<file path="config.mk">
export PLATFORM = asap7
export DESIGN_NAME = btn_rt
export DESIGN_NICKNAME = d
export VERILOG_FILES = /design/src/rtl/btn_rt_pkg.sv /design/src/rtl/btn_debounce.sv /design/src/rtl/btn_rt.sv
export SDC_FILE = /design/constraint.sdc
export NUM_CORES = 1
export LEC_CHECK = 0
export ABC_AREA = 1
export ABC_CLOCK_PERIOD_IN_PS = 170
export BUFFER_PORTS_ARGS = -buffer_cell BUFx4_ASAP7_75t_R
export CAP_MARGIN = 20
export CORE_ASPECT_RATIO = 0.75
export CORE_MARGIN = 1
export CORE_UTILIZATION = 40
export CORNER = BC
export CTS_CLUSTER_SIZE = 8
export DETAILED_ROUTE_END_ITERATION = 16
export PLACE_DENSITY = 0.64
export SETUP_SLACK_MARGIN = 40.0
export SLEW_MARGIN = 10
export SYNTH_ARGS = -nofsm -noshare
export SYNTH_HDL_FRONTEND = slang
export SYNTH_SLANG_ARGS = --single-unit
</file>
<file path="constraint.sdc">
# times in ps, capacitances in fF
create_clock -name clk -period 170 [get_ports clk]
set_input_delay 8.5 -clock clk [delete_from_list [all_inputs] [get_ports clk]]
set_output_delay 8.5 -clock clk [all_outputs]
set_load 2 [all_outputs]
</file>
<file path="src/rtl/btn_rt_pkg.sv">
// Shared types and default timing constants for the long-press reset button detector.
package btn_rt_pkg;

  typedef enum logic [1:0] {
    IDLE    = 2'd0,
    HOLDING = 2'd1,
    FIRED   = 2'd2
  } state_t;

  localparam int DEF_DEBOUNCE_CYCLES = 1000;
  localparam int DEF_HOLD_CYCLES     = 20000;
  localparam int DEF_CNT_W           = 15;

endpackage

</file>
<file path="src/rtl/btn_debounce.sv">
// Two-flop synchroniser followed by a stability counter that only lets the
// debounced level follow the synced input after DEBOUNCE_CYCLES of agreement.
module btn_debounce
  import btn_rt_pkg::*;
#(
  parameter int DEBOUNCE_CYCLES = DEF_DEBOUNCE_CYCLES,
  parameter int CNT_W           = DEF_CNT_W
) (
  input  logic clk,
  input  logic rst_n,
  input  logic raw,
  output logic db_level
);

  localparam logic [CNT_W-1:0] DB_LAST = CNT_W'(DEBOUNCE_CYCLES - 1);
  localparam logic [CNT_W-1:0] CNT_MAX = '1;

  logic [1:0]       sync;
  logic [CNT_W-1:0] db_cnt;

  // Any sample agreeing with the current level restarts the stability window.
  always_ff @(posedge clk) begin
    if (!rst_n) begin
      sync     <= 2'b00;
      db_cnt   <= '0;
      db_level <= 1'b0;
    end else begin
      sync <= {sync[0], raw};
      if (sync[1] == db_level) begin
        db_cnt <= '0;
      end else if (db_cnt == DB_LAST) begin
        db_level <= ~db_level;
        db_cnt   <= '0;
      end else if (db_cnt != CNT_MAX) begin
        db_cnt <= db_cnt + 1'b1;
      end
    end
  end

endmodule

</file>
<file path="src/rtl/btn_rt.sv">
// Long-press detector: debounced button held for HOLD_CYCLES produces one
// registered single-cycle pulse per press.
module btn_rt
  import btn_rt_pkg::*;
#(
  parameter int DEBOUNCE_CYCLES = DEF_DEBOUNCE_CYCLES,
  parameter int HOLD_CYCLES     = DEF_HOLD_CYCLES,
  parameter int CNT_W           = DEF_CNT_W
) (
  input  logic clk,
  input  logic rst_n,
  input  logic boton_in,
  output logic boton_out
);

  localparam logic [CNT_W-1:0] HOLD_LAST = CNT_W'(HOLD_CYCLES - 1);
  localparam logic [CNT_W-1:0] CNT_MAX   = '1;

  logic             db_level;
  logic [CNT_W-1:0] hold_cnt;
  logic             fire;
  state_t           state;
  state_t           next_state;

  btn_debounce #(
    .DEBOUNCE_CYCLES (DEBOUNCE_CYCLES),
    .CNT_W           (CNT_W)
  ) u_debounce (
    .clk      (clk),
    .rst_n    (rst_n),
    .raw      (boton_in),
    .db_level (db_level)
  );

  always_ff @(posedge clk) begin
    if (!rst_n) begin
      state <= IDLE;
    end else begin
      state <= next_state;
    end
  end

  always_comb begin
    next_state = state;
    case (state)
      IDLE: begin
        if (db_level) next_state = HOLDING;
      end
      HOLDING: begin
        if (!db_level)                 next_state = IDLE;
        else if (hold_cnt == HOLD_LAST) next_state = FIRED;
      end
      FIRED: begin
        if (!db_level) next_state = IDLE;
      end
      default: next_state = IDLE;
    endcase
  end

  always_comb begin
    fire = (state == HOLDING) && db_level && (hold_cnt == HOLD_LAST);
  end

  // Counter only runs while a valid hold is in progress; anything else parks it at zero.
  always_ff @(posedge clk) begin
    if (!rst_n) begin
      hold_cnt <= '0;
    end else if (state == HOLDING && db_level) begin
      if (hold_cnt != CNT_MAX) hold_cnt <= hold_cnt + 1'b1;
    end else begin
      hold_cnt <= '0;
    end
  end

  always_ff @(posedge clk) begin
    if (!rst_n) begin
      boton_out <= 1'b0;
    end else begin
      boton_out <= fire;
    end
  end

endmodule

</file>
=== Word-level counts from Yosys, hierarchy flattened ===
Index checks and enable logic that the tools add are counted.

* $add $sub $neg: 2
* Eq/ne operators: 10
* Multiplexer cells: 5
* Bitwise gates (word level): 3
* Reductions and logical operators: 7

{| class="wikitable"
|+ Operator list
! cell !! count
|-
| $add 15x1->15 const B || 2
|-
| $ne 15x15->1 const B || 2
|-
| $eq 15x10->1 const B || 1
|-
| $eq 15x15->1 const B || 1
|-
| $mux 2 || 4
|-
| $pmux 2 s3 || 1
|-
| $reduce_and 2->1 || 2
|-
| $ne 3x3->1 const B || 1
|-
| $not 1->1 || 3
|-
| $reduce_and 3->1 || 1
|-
| $reduce_or 3->1 || 1
|-
| $eq 2x1->1 const B || 1
|-
| $eq 2x2->1 const B || 1
|-
| $logic_and 1x1->1 || 2
|-
| $logic_not 2->1 || 1
|-
| $ne 2x1->1 const B || 1
|-
| $ne 2x2->1 const B || 1
|-
| $eq 1x1->1 || 1
|}

* Flip-flop bits (word level): 36
* Input port bits: 3
* Output and inout port bits: 1
* Logic and storage cells: 33

=== Logic depth before layout (Yosys ltp) ===
Gate-level depths: netlist of run 1.

* Depth after elaboration: 4
* Gate-level depth with buffers: 8
* Depth with buffers taken out: 7

=== By module ===
From an unflattened synthesis of run 1, not the netlist that was laid out.

* Cells, all modules: 227
* Area total of the unflattened synthesis: 29.962 µm²

{| class="wikitable"
|+ Modules (own cells, without submodules)
! module !! times used !! cells an instance !! area each (µm²) !! seq. area each (µm²)
|-
| btn_debounce || 1 || 118 || 15.615 || 5.249
|-
| btn_rt || 1 || 109 || 14.347 || 5.249
|}

=== Worst setup path after synthesis of run 1 ===
OpenSTA, ideal clock, no wires.

* Path kind: flip-flop to flip-flop
* From: register u_debounce.db_cnt[0]
* To: register u_debounce.db_cnt[10]
* Library setup time: 15.1 ps
* Arrival: 159.4 ps
* Required time: 154.9 ps
* Path slack: -4.5 ps
* Cell stages (with the launch flop): 9
* Path buffers: 1
* Clock period less this slack: 174.5 ps
* Cell sequence: DFFHQNx1 -> NOR2x2 -> AND2x4 -> INVx4 -> NOR2x2 -> AOI21x1 -> INVx4 -> BUFx12f -> AOI21x1

* Cells in the longest elaborated chain, start to end: 2
* Elaborated cells on any way between the ends: 4
* Those cells by class: 1 x add/sub; 2 x eq/ne; 1 x reduce/logical

{| class="wikitable"
|+ RTL lines
! what !! RTL line !! source
|-
| start: declaration || btn_debounce.sv:19 || <nowiki>logic [CNT_W-1:0] db_cnt;</nowiki>
|-
| start signal: assignment || btn_debounce.sv:35 || <nowiki>db_cnt <= db_cnt + 1'b1;</nowiki>
|-
| branches (longest 2 deep; another with $add 15x1->15) || - ||
|}

Parallel ways; which one is timed is not known.
A chain may end at the register's enable or synchronous reset.

=== Final worst setup path of run 1 ===
* From: register u_debounce.db_cnt[1]
* To: register u_debounce.db_cnt[7]

Same word-level chain as after synthesis.

==> results of run 1 <==
-- kinds of logic after synthesis --
family	Yosys count	synth area share [%]
XOR/XNOR	23	12.56
buffers and inverters	35	6.998
flip-flops	36	35.73
AND/OR/NAND/NOR	83	29.53
AO/OA/AOI/OAI	38	15.19
-- repair_timing --
action	CTS	global route
hold buffers	5	1
cloned	3	0
setup buffers	26	7
gates resized for setup	19	5
pin swaps	38	20
endpoints found under the hold margin	3	1
endpoints found under the setup margin	34	34
-- tightest hold or removal path, cell delays in order --
cell and delay (ps):
BUFx2 10, BUFx2 12, BUFx4 19, INVx1 8, NOR2x1 7
-- cell type report --
cell class	instances	area, um2
Clock buffer	7	1.035
Clock inverter	1	0.07290
Fill cell	333	33.11
Inverter	31	1.560
Multi-Input combinational cell	145	18.04
Sequential cell	36	10.53
Tap cell	54	1.575
Timing Repair Buffer	61	5.642
Timing Repair inverter	1	0.08748
-- sequential cells by signal (all words and copies together), names as in the netlist --
| signal | count |
|---|---|
| hold_cnt | 15 |
| u_debounce.db_cnt | 15 |
| state | 2 |
| u_debounce.sync | 2 |
| boton_out | 1 |
| u_debounce.db_level | 1 |
-- final timing paths --
path / from / to / slack [ps] / cells after the start
max: u_debounce.db_cnt[1] / u_debounce.db_cnt[7] / 8 / 7
min reg2reg: u_debounce.sync[0] / u_debounce.sync[1] / 35 / 1
min: rst_n / u_debounce.sync[1] / 13 / 5
max reg2reg: u_debounce.db_cnt[1] / u_debounce.db_cnt[7] / 8 / 7
-- per-stage QoR --
step	setup TNS [ps]	power [uW]	hold slack (ps)	cell area, um2	cells
global placement	0	340.4	28.28	32.66	286
finish	0	606.9	12.74	38.53	336
floorplan	-23.72	338.2	7.566	29.76	215
CTS	0	612.0	0.2205	37.53	328
detailed placement	0	340.4	28.61	32.66	286
global route	-0.4562	621.4	11.88	38.53	336
-- per-layer routing --
layer / share of wire [%] / vias up
M7: 0 / -
M6: 0 / 0
M5: 1.6 / 0
M4: 4.0 / 7
M3: 46 / 43
M2: 48 / 1026
M1: - / 805
-- placed cells by master, fill, tap and decap left out, types with 2 or more instances in the layout --
cell and instances:
AND2x4 4, NOR3x1 4, DFFHQNx2 2, XNOR2x2 8, OA21x2 2, OR3x1 2, OAI21x1 7, BUFx4 3
NAND3x1 3, NAND3x2 4, NAND2x1 8, INVx1 24, AND4x1 2, BUFx2 11, AND2x2 9, NOR2x2 5
DFFHQNx1 34, NOR2x1 28, AOI21x1 28, XOR2x2 15, BUFx6f 6, AND3x1 5, INVx4 3, BUFx3 46
INVx2 4, NAND2x2 5
-- power by group --
part	internal, uW	leakage (uW)	total [uW]	switching, uW
clock	161	0.000951	277	116
combinational	6.31	0.0207	12.0	5.66
sequential	318	0.00602	318	0.735
total	485	0.0277	607	122
==> flow_metrics.env, run 1 <==
export IMPL_status="completed"
export IMPL_cp_common_cell="BUFx3"
export IMPL_period_share_pct=95.48
export IMPL_ys_warn_count=1
export IMPL_drt_first_pass_iters=2
export IMPL_clock_latency_ps=40
export IMPL_grt_max_degree=13
export IMPL_globalRoute_totalOverflow=0
export IMPL_path_buf_inv=2
export IMPL_core_area_um2=71.65
export IMPL_globalplace_congestion=0.5266
export IMPL_syn_area_um2=29.38
export IMPL_start_util_pct=41.01
export IMPL_synth_net_count=218
export IMPL_wl_um=451
export IMPL_crit_chain="NOR2x2 -> BUFx3 -> NAND3x2 -> BUFx3 -> NOR2x1 -> XOR2x2 -> AOI21x1"
export IMPL_yosysMostFrequentCell="DFFHQNx1"
export IMPL_diodes=0
export IMPL_leakagePower_uw=0.02770
export IMPL_rows=27
export IMPL_syn2layout_area_growth_pct=31.16
export IMPL_tightest_slew_ps=48.34
export IMPL_ys_seq_elements=36
export IMPL_top_usage_layer="M2"
export IMPL_cts_sinks=36
export IMPL_cp_slowest_cell="DFFHQNx1"
export IMPL_syn_avg_cell_area_um2=0.1366
export IMPL_drc=0
export IMPL_die_area_um2=112.1
export IMPL_io_pins=4
export IMPL_synth_top_area_share_pct=35.73
export IMPL_port_buffers=3
export IMPL_wl_m3_um=208
export IMPL_postSynthCellCount=215
export IMPL_peakVddDrop_mv=10.69
export IMPL_pre_cts_slack_ps=3.586
export IMPL_worstPathMaxFanout=4
export IMPL_grtUsagem2_pct=13.33
export IMPL_cts_inserted_buffers=5
export IMPL_vias=1881
export IMPL_yosysSeqAreaShare_pct=35.73
export IMPL_fp_dieW_um=11.90
export IMPL_wire_per_inst_um=1.342
export IMPL_grt_usage_pct=5.236
export IMPL_grt_pass1_wl_um=747
export IMPL_ys_top_cells_by_area="DFFHQNx1 36%, AOI21x1 11%, NOR2x1 8.9%, XOR2x2 8.2%, XNOR2x2 4.4%"
export IMPL_hold_class="in2reg"
export IMPL_hold_violations=0
export IMPL_cellPowerDensity_nw_per_um2=15750
export IMPL_finClkSkew_ps=3.996
export IMPL_final_setup_viol_count=0
export IMPL_die_h_um=9.421
export IMPL_cp_required_ps=202
export IMPL_postRouteAntennaNets=0
export IMPL_worst_setup_path_start_kind="flip-flop"
export IMPL_htreeDepth=2
export IMPL_post_synth_top_area_cell="DFFHQNx1"
export IMPL_clock_root_buffer="BUFx2"
export IMPL_m2Wirelength_um=216
export IMPL_cp_arrival_ps=194
export IMPL_slowest_delay_ps=48
export IMPL_cpLargestDelayFamily="flip-flops"
export IMPL_post_route_min_period_ps=162.3
export IMPL_synth_top_flop_cell="DFFHQNx1"
export IMPL_path_class="reg2reg"
export IMPL_post_route_util_pct=53.79
export IMPL_cp_end_kind="flip-flop"
export IMPL_maxCapViolCount=0
export IMPL_gr_usage_m4_pct=1.318
export IMPL_synth_cell_type_count=27
export IMPL_wl_m4_um=18
export IMPL_m3_usage_pct=9.426
export IMPL_num_nets_final=284
export IMPL_dp_hpwl_um=293.5
export IMPL_drtIter0Drc=23
export IMPL_max_freq_mhz=6161
export IMPL_grt_pass1_vias=1738
export IMPL_synthTopCellsByCount="36 x DFFHQNx1, 30 x NOR2x1, 29 x INVx1, 28 x AOI21x1, 15 x XOR2x2"
export IMPL_cts_tree="built"
export IMPL_vias_per_cell=5.598
export IMPL_synth_async_reset_ratio_pct=0
export IMPL_slew_viol_final=0
export IMPL_worst_slack_ps=7.688
export IMPL_rsz0062_at_grt="yes"
export IMPL_relSlewSlack_pct=84.89
export IMPL_clk_pin_slew_ps=28
export IMPL_cts_buffer_depth=2
export IMPL_drive_above_1_share_pct=47.87
No activity file was read; power rests on OpenSTA's default activity.
==> run 2: changes to the inputs <==
--- a/config.mk
+++ b/config.mk
@@ -16,7 +16,7 @@
 export CTS_CLUSTER_SIZE = 8
 export DETAILED_ROUTE_END_ITERATION = 16
 export PLACE_DENSITY = 0.64
-export SETUP_SLACK_MARGIN = 40.0
+export SETUP_SLACK_MARGIN = 2.0
 export SLEW_MARGIN = 10
 export SYNTH_ARGS = -nofsm -noshare
 export SYNTH_HDL_FRONTEND = slang
==> run 2 against run 1 <==
Largest power group unchanged. Register-to-register slack about the same. Clock power shrank 34%. Via count fell by 9.0%. Non-clock buffer count fell by 22. Design area shrank 9.8%. Sequential cell count stayed put. Combinational power fell by 4%. Critical path depth fell by 1. Maximum frequency barely moved. Sequential power about the same. Die area stayed put. Wire length decreased by 11%.
==> flow_metrics.env, run 2 (synthesis results as in run 1) <==
export IMPL_grt_pass1_vias=1605
export IMPL_diodes=0
export IMPL_wl_um=401
export IMPL_fillCellCount=382
export IMPL_fp_dieW_um=11.90
export IMPL_holdPathEnd="u_debounce.db_level"
export IMPL_start_util_pct=41.01
export IMPL_grt_pass1_wl_um=682
export IMPL_top_usage_layer="M2"
export IMPL_core_area_um2=71.65
export IMPL_final_cell_mix="35 x DFFHQNx1, 30 x NOR2x1, 29 x INVx1"
export IMPL_layout_commonest_cell="DFFHQNx1"
export IMPL_cts_inserted_buffers=5
export IMPL_final_setup_viol_count=0
export IMPL_m2Wirelength_um=201
export IMPL_p_total_uw=511.6
export IMPL_drtIter0Drc=7
export IMPL_min_path_cells=5
export IMPL_die_h_um=9.421
export IMPL_r2r_start="hold_cnt[0]"
export IMPL_rows=27
export IMPL_hold_class="in2reg"
export IMPL_reg2reg_depth=6
export IMPL_tightest_slew_ps=55.45
export IMPL_dp_hpwl_um=303.1
export IMPL_grt_max_degree=15
export IMPL_hold_violations=0
export IMPL_finClkSkew_ps=3.981
export IMPL_status="completed"
export IMPL_cts_tree="built"
export IMPL_htreeDepth=2
export IMPL_grt_usage_pct=4.829
export IMPL_grtUsagem2_pct=12.29
export IMPL_post_route_util_pct=48.51
export IMPL_m3_usage_pct=8.019
export IMPL_period_share_pct=95.40
export IMPL_vias_per_cell=5.484
export IMPL_wl_m4_um=17
export IMPL_cts_buffer_depth=2
export IMPL_globalplace_congestion=0.5395
export IMPL_clk_pin_slew_ps=25
export IMPL_num_nets_final=260
export IMPL_relSlewSlack_pct=82.67
export IMPL_rsz0062_at_grt="no"
export IMPL_drc=0
export IMPL_wire_per_inst_um=1.285
export IMPL_worst_setup_path_start_kind="flip-flop"
export IMPL_reg2reg_slack_ps=8
export IMPL_cts_sinks=36
export IMPL_path_class="reg2reg"
export IMPL_drt_first_pass_iters=3
export IMPL_cp_required_ps=200
export IMPL_port_buffers=3
export IMPL_post_route_min_period_ps=162.2
export IMPL_syn2layout_area_growth_pct=18.31
export IMPL_reg_top3="hold_cnt (15), u_debounce.db_cnt (15)"
export IMPL_vias=1711
export IMPL_worstPathMaxFanout=6
export IMPL_regToRegEndpoint="hold_cnt[0]"
export IMPL_clock_latency_ps=39
export IMPL_slew_viol_final=0
export IMPL_drive_above_1_share_pct=37.98
export IMPL_peakVddDrop_mv=4.521
export IMPL_cellPowerDensity_nw_per_um2=14720
export IMPL_globalRoute_totalOverflow=0
export IMPL_clock_root_buffer="BUFx2"
export IMPL_wl_m3_um=173
export IMPL_postRouteAntennaNets=0
export IMPL_cp_arrival_ps=193
export IMPL_max_freq_mhz=6166
export IMPL_tns_ps=0
export IMPL_gr_usage_m4_pct=1.758
export IMPL_io_pins=4
export IMPL_leakagePower_uw=0.02303
export IMPL_cp_end_kind="flip-flop"
export IMPL_min_from="rst_n"
export IMPL_maxCapViolCount=0
export IMPL_die_area_um2=112.1
[run 2: cell type report]
class / instances / area, um2 / share of cell area [%]
clock buffers: 7 / 0.5978 / 1.720
clock inverters: 1 / 0.07290 / 0.2097
inverters: 31 / 1.443 / 4.153
multi-input cells: 144 / 17.00 / 48.91
flip-flops and latches: 36 / 10.51 / 30.24
well taps: 54 / 1.575 / 4.530
repair buffers: 39 / 3.558 / 10.23
[run 2: through the flow]
| stage | hold WS, ps | setup slack [ps] | cells | cell area [um2] |
|---|---|---|---|---|
| 2_1_floorplan | 7.566 | -2.412 | 215 | 29.38 |
| 3_3_place_gp | 28.24 | 1.380 | 285 | 32.25 |
| 3_5_place_dp | 28.24 | -1.030 | 285 | 32.25 |
| 4_1_cts | 9.788 | 3.213 | 299 | 33.37 |
| 5_1_grt | 10.13 | 2.321 | 312 | 34.76 |
| 6_report | 10.77 | 7.819 | 312 | 34.76 |
[run 2: timing repair]
action,in CTS,in global routing
pin swaps,0,3
endpoints found under the setup margin,1,26
setup buffers,1,12
hold buffers,5,0
cloned,0,1
endpoints found under the hold margin,4,0
resized for setup,0,5
[run 2: worst max-delay path by stage]
stage                             to  cells past startpoint                  from  slack, ps
6_report                 hold_cnt[0]                      6           hold_cnt[0]          8
5_1_grt                  hold_cnt[0]                      6           hold_cnt[0]          2
2_1_floorplan  u_debounce.db_cnt[10]                      8  u_debounce.db_cnt[0]         -2
4_1_cts         u_debounce.db_cnt[1]                      7  u_debounce.db_cnt[0]          3
3_3_place_gp            hold_cnt[13]                      5           hold_cnt[0]          1
3_5_place_dp            hold_cnt[13]                      5           hold_cnt[0]         -1
[run 2: critical path, stage by stage, from the launching register on]
cell and delay (ps):
DFFHQNx1 49, NOR2x2 17, AND3x4 26, AND2x2 20
NAND3x2 10, BUFx3 21, AOI21x1 10
[run 2: routing by layer]
| metal | vias up | share of wire [%] |
|---|---|---|
| M5 | 0 | 2.0 |
| M2 | 917 | 50 |
| M4 | 9 | 4.2 |
| M3 | 27 | 43 |
| M7 | - | 0 |
| M6 | 0 | 0 |
| M1 | 758 | - |
[run 2: where the power goes]
| part | switching [uW] | internal (uW) | total, uW |
|---|---|---|---|
| clock network | 111 | 71.1 | 182 |
| registers | 0.749 | 318 | 318 |
| logic | 5.57 | 5.93 | 11.5 |
| total | 117 | 395 | 512 |
==> run 3: changes to the inputs <==
--- a/config.mk
+++ b/config.mk
@@ -9,7 +9,6 @@
 export ABC_CLOCK_PERIOD_IN_PS = 170
 export BUFFER_PORTS_ARGS = -buffer_cell BUFx4_ASAP7_75t_R
 export CAP_MARGIN = 20
-export CORE_ASPECT_RATIO = 0.75
 export CORE_MARGIN = 1
 export CORE_UTILIZATION = 40
 export CORNER = BC
@@ -17,6 +16,7 @@
 export DETAILED_ROUTE_END_ITERATION = 16
 export PLACE_DENSITY = 0.64
 export SETUP_SLACK_MARGIN = 2.0
+export SKIP_CTS_REPAIR_TIMING = 1
 export SLEW_MARGIN = 10
 export SYNTH_ARGS = -nofsm -noshare
 export SYNTH_HDL_FRONTEND = slang
==> run 3 against run 2 <==
Worst hold slack worse by 9.0 ps. Clock skew down 1.3 ps. Clock-buffer cell count unchanged. Wire length up 1.0%. Die area down 0.30%. Global-route usage down 0.16 points. Utilization down 0.13 points. Clock power up 5%. Power up 2.0%. Critical path depth unchanged. Worst setup slack worse by 0.88 ps. Non-clock buffer count down 6.
==> flow_metrics.env, run 3 (synthesis results as in run 1) <==
export IMPL_status="completed"
export IMPL_cts_sinks=36
export IMPL_cp_required_ps=200
export IMPL_vias=1733
export IMPL_final_cell_area_um2=34.55
export IMPL_setup_worst_path_end="u_debounce.db_cnt[6]"
export IMPL_post_route_min_period_ps=163.1
export IMPL_num_nets_final=255
export IMPL_regToRegEndpoint="u_debounce.db_cnt[6]"
export IMPL_worst_setup_path_start_kind="flip-flop"
export IMPL_dpl_instance_area_um2=32.34
export IMPL_p_total_uw=521.6
export IMPL_die_area_um2=111.7
export IMPL_rows=31
export IMPL_reg_top3="hold_cnt (15), u_debounce.db_cnt (15)"
export IMPL_start_util_pct=41.14
export IMPL_wl_um=405
export IMPL_clock_latency_ps=38
export IMPL_tightest_slew_ps=53.64
export IMPL_fillCellCount=354
export IMPL_max_freq_mhz=6133
export IMPL_r2r_start="u_debounce.db_cnt[5]"
export IMPL_cts_tree="built"
export IMPL_grt_max_degree=15
export IMPL_syn2layout_area_growth_pct=17.62
export IMPL_globalRoute_totalOverflow=0
export IMPL_tns_ps=0
export IMPL_fin_cells=314
export IMPL_postRouteAntennaNets=0
export IMPL_clk_pin_slew_ps=24
export IMPL_cp_end_kind="flip-flop"
export IMPL_diodes=0
export IMPL_final_cell_mix="34 x DFFHQNx1, 30 x NOR2x1, 29 x INVx1"
export IMPL_port_buffers=3
export IMPL_cts_inserted_buffers=5
export IMPL_finClkSkew_ps=2.716
export IMPL_core_area_um2=71.41
export IMPL_maxCapViolCount=0
export IMPL_cts_buffer_depth=2
export IMPL_pre_cts_slack_ps=-0.5239
export IMPL_grt_pass1_wl_um=674
export IMPL_globalplace_congestion=0.5341
export IMPL_cp_arrival_ps=193
export IMPL_crit_start="u_debounce.db_cnt[5]"
export IMPL_clock_root_buffer="BUFx2"
export IMPL_layout_commonest_cell="DFFHQNx1"
export IMPL_rsz0062_at_grt="yes"
export IMPL_drtIter0Drc=32
export IMPL_worstPathMaxFanout=5
export IMPL_peakVddDrop_mv=3.114
export IMPL_htreeDepth=2
export IMPL_reg2reg_depth=6
export IMPL_dp_hpwl_um=286.4
export IMPL_grt_usage_pct=4.666
export IMPL_slew_viol_final=0
export IMPL_cellPowerDensity_nw_per_um2=15100
export IMPL_drt_first_pass_iters=2
export IMPL_io_pins=4
export IMPL_hold_class="in2reg"
export IMPL_relSlewSlack_pct=83.24
export IMPL_reg2reg_slack_ps=7
export IMPL_drc=0
export IMPL_period_share_pct=95.92
export IMPL_final_setup_viol_count=0
export IMPL_worst_slack_ps=6.938
export IMPL_dpl_cell_count=292
export IMPL_path_class="reg2reg"
export IMPL_vias_per_cell=5.519
export IMPL_fp_dieW_um=10.57
export IMPL_wire_per_inst_um=1.290
export IMPL_drive_above_1_share_pct=36.90
export IMPL_leakagePower_uw=0.02199
export IMPL_hold_violations=0
export IMPL_grt_pass1_vias=1635
export IMPL_die_h_um=10.57
## run 3: worst min path at each step
| stage | startpoint | to | slack, ps | cells past startpoint |
|---|---|---|---|---|
| after CTS | boton_in | u_debounce.sync[0] | -15 | 2 |
| after global routing | rst_n | u_debounce.sync[1] | 2 | 4 |
| after detailed placement | boton_in | u_debounce.sync[0] | 28 | 2 |
| after global placement | boton_in | u_debounce.sync[0] | 28 | 2 |
| after floorplan | rst_n | u_debounce.db_level | 8 | 2 |
| final | rst_n | u_debounce.sync[1] | 2 | 4 |
## run 3: power by group
part / leakage, uW / internal (uW) / switching [uW]
logic: 0.0155 / 5.88 / 5.60
clock network: 0.000489 / 86.8 / 105
registers: 0.00602 / 317 / 0.686
## run 3: routing by layer
layer / track usage, % / wire length (um)
M6: 0 / 0
M3: 9.952 / 210
M5: 1.254 / 7
M4: 1.570 / 16
M2: 9.739 / 170
M7: 0 / 0
## run 3: area by class of cell
cell class	count	area [um2]	area share (%)
clock buffer	7	0.6707	1.941
inverter	31	1.443	4.177
multi-input combinational	145	17.19	49.75
sequential	36	10.53	30.46
tap	62	1.808	5.232
timing repair buffer	33	2.916	8.439
## run 3: through the flow
stage,util [%],hold WS [ps]
after floorplan,-,7.566
after global placement,45.28,28.00
after detailed placement,45.28,28.15
after CTS,46.22,-15.06
after global routing,48.39,2.289
final,48.39,1.730
## run 3: critical path, stage by stage (launching register included)
cell	delay [ps]
DFFHQNx2	51
INVx1	15
AND3x1	23
AND3x2	26
NAND2x2	9
BUFx3	19
AOI21x1	10
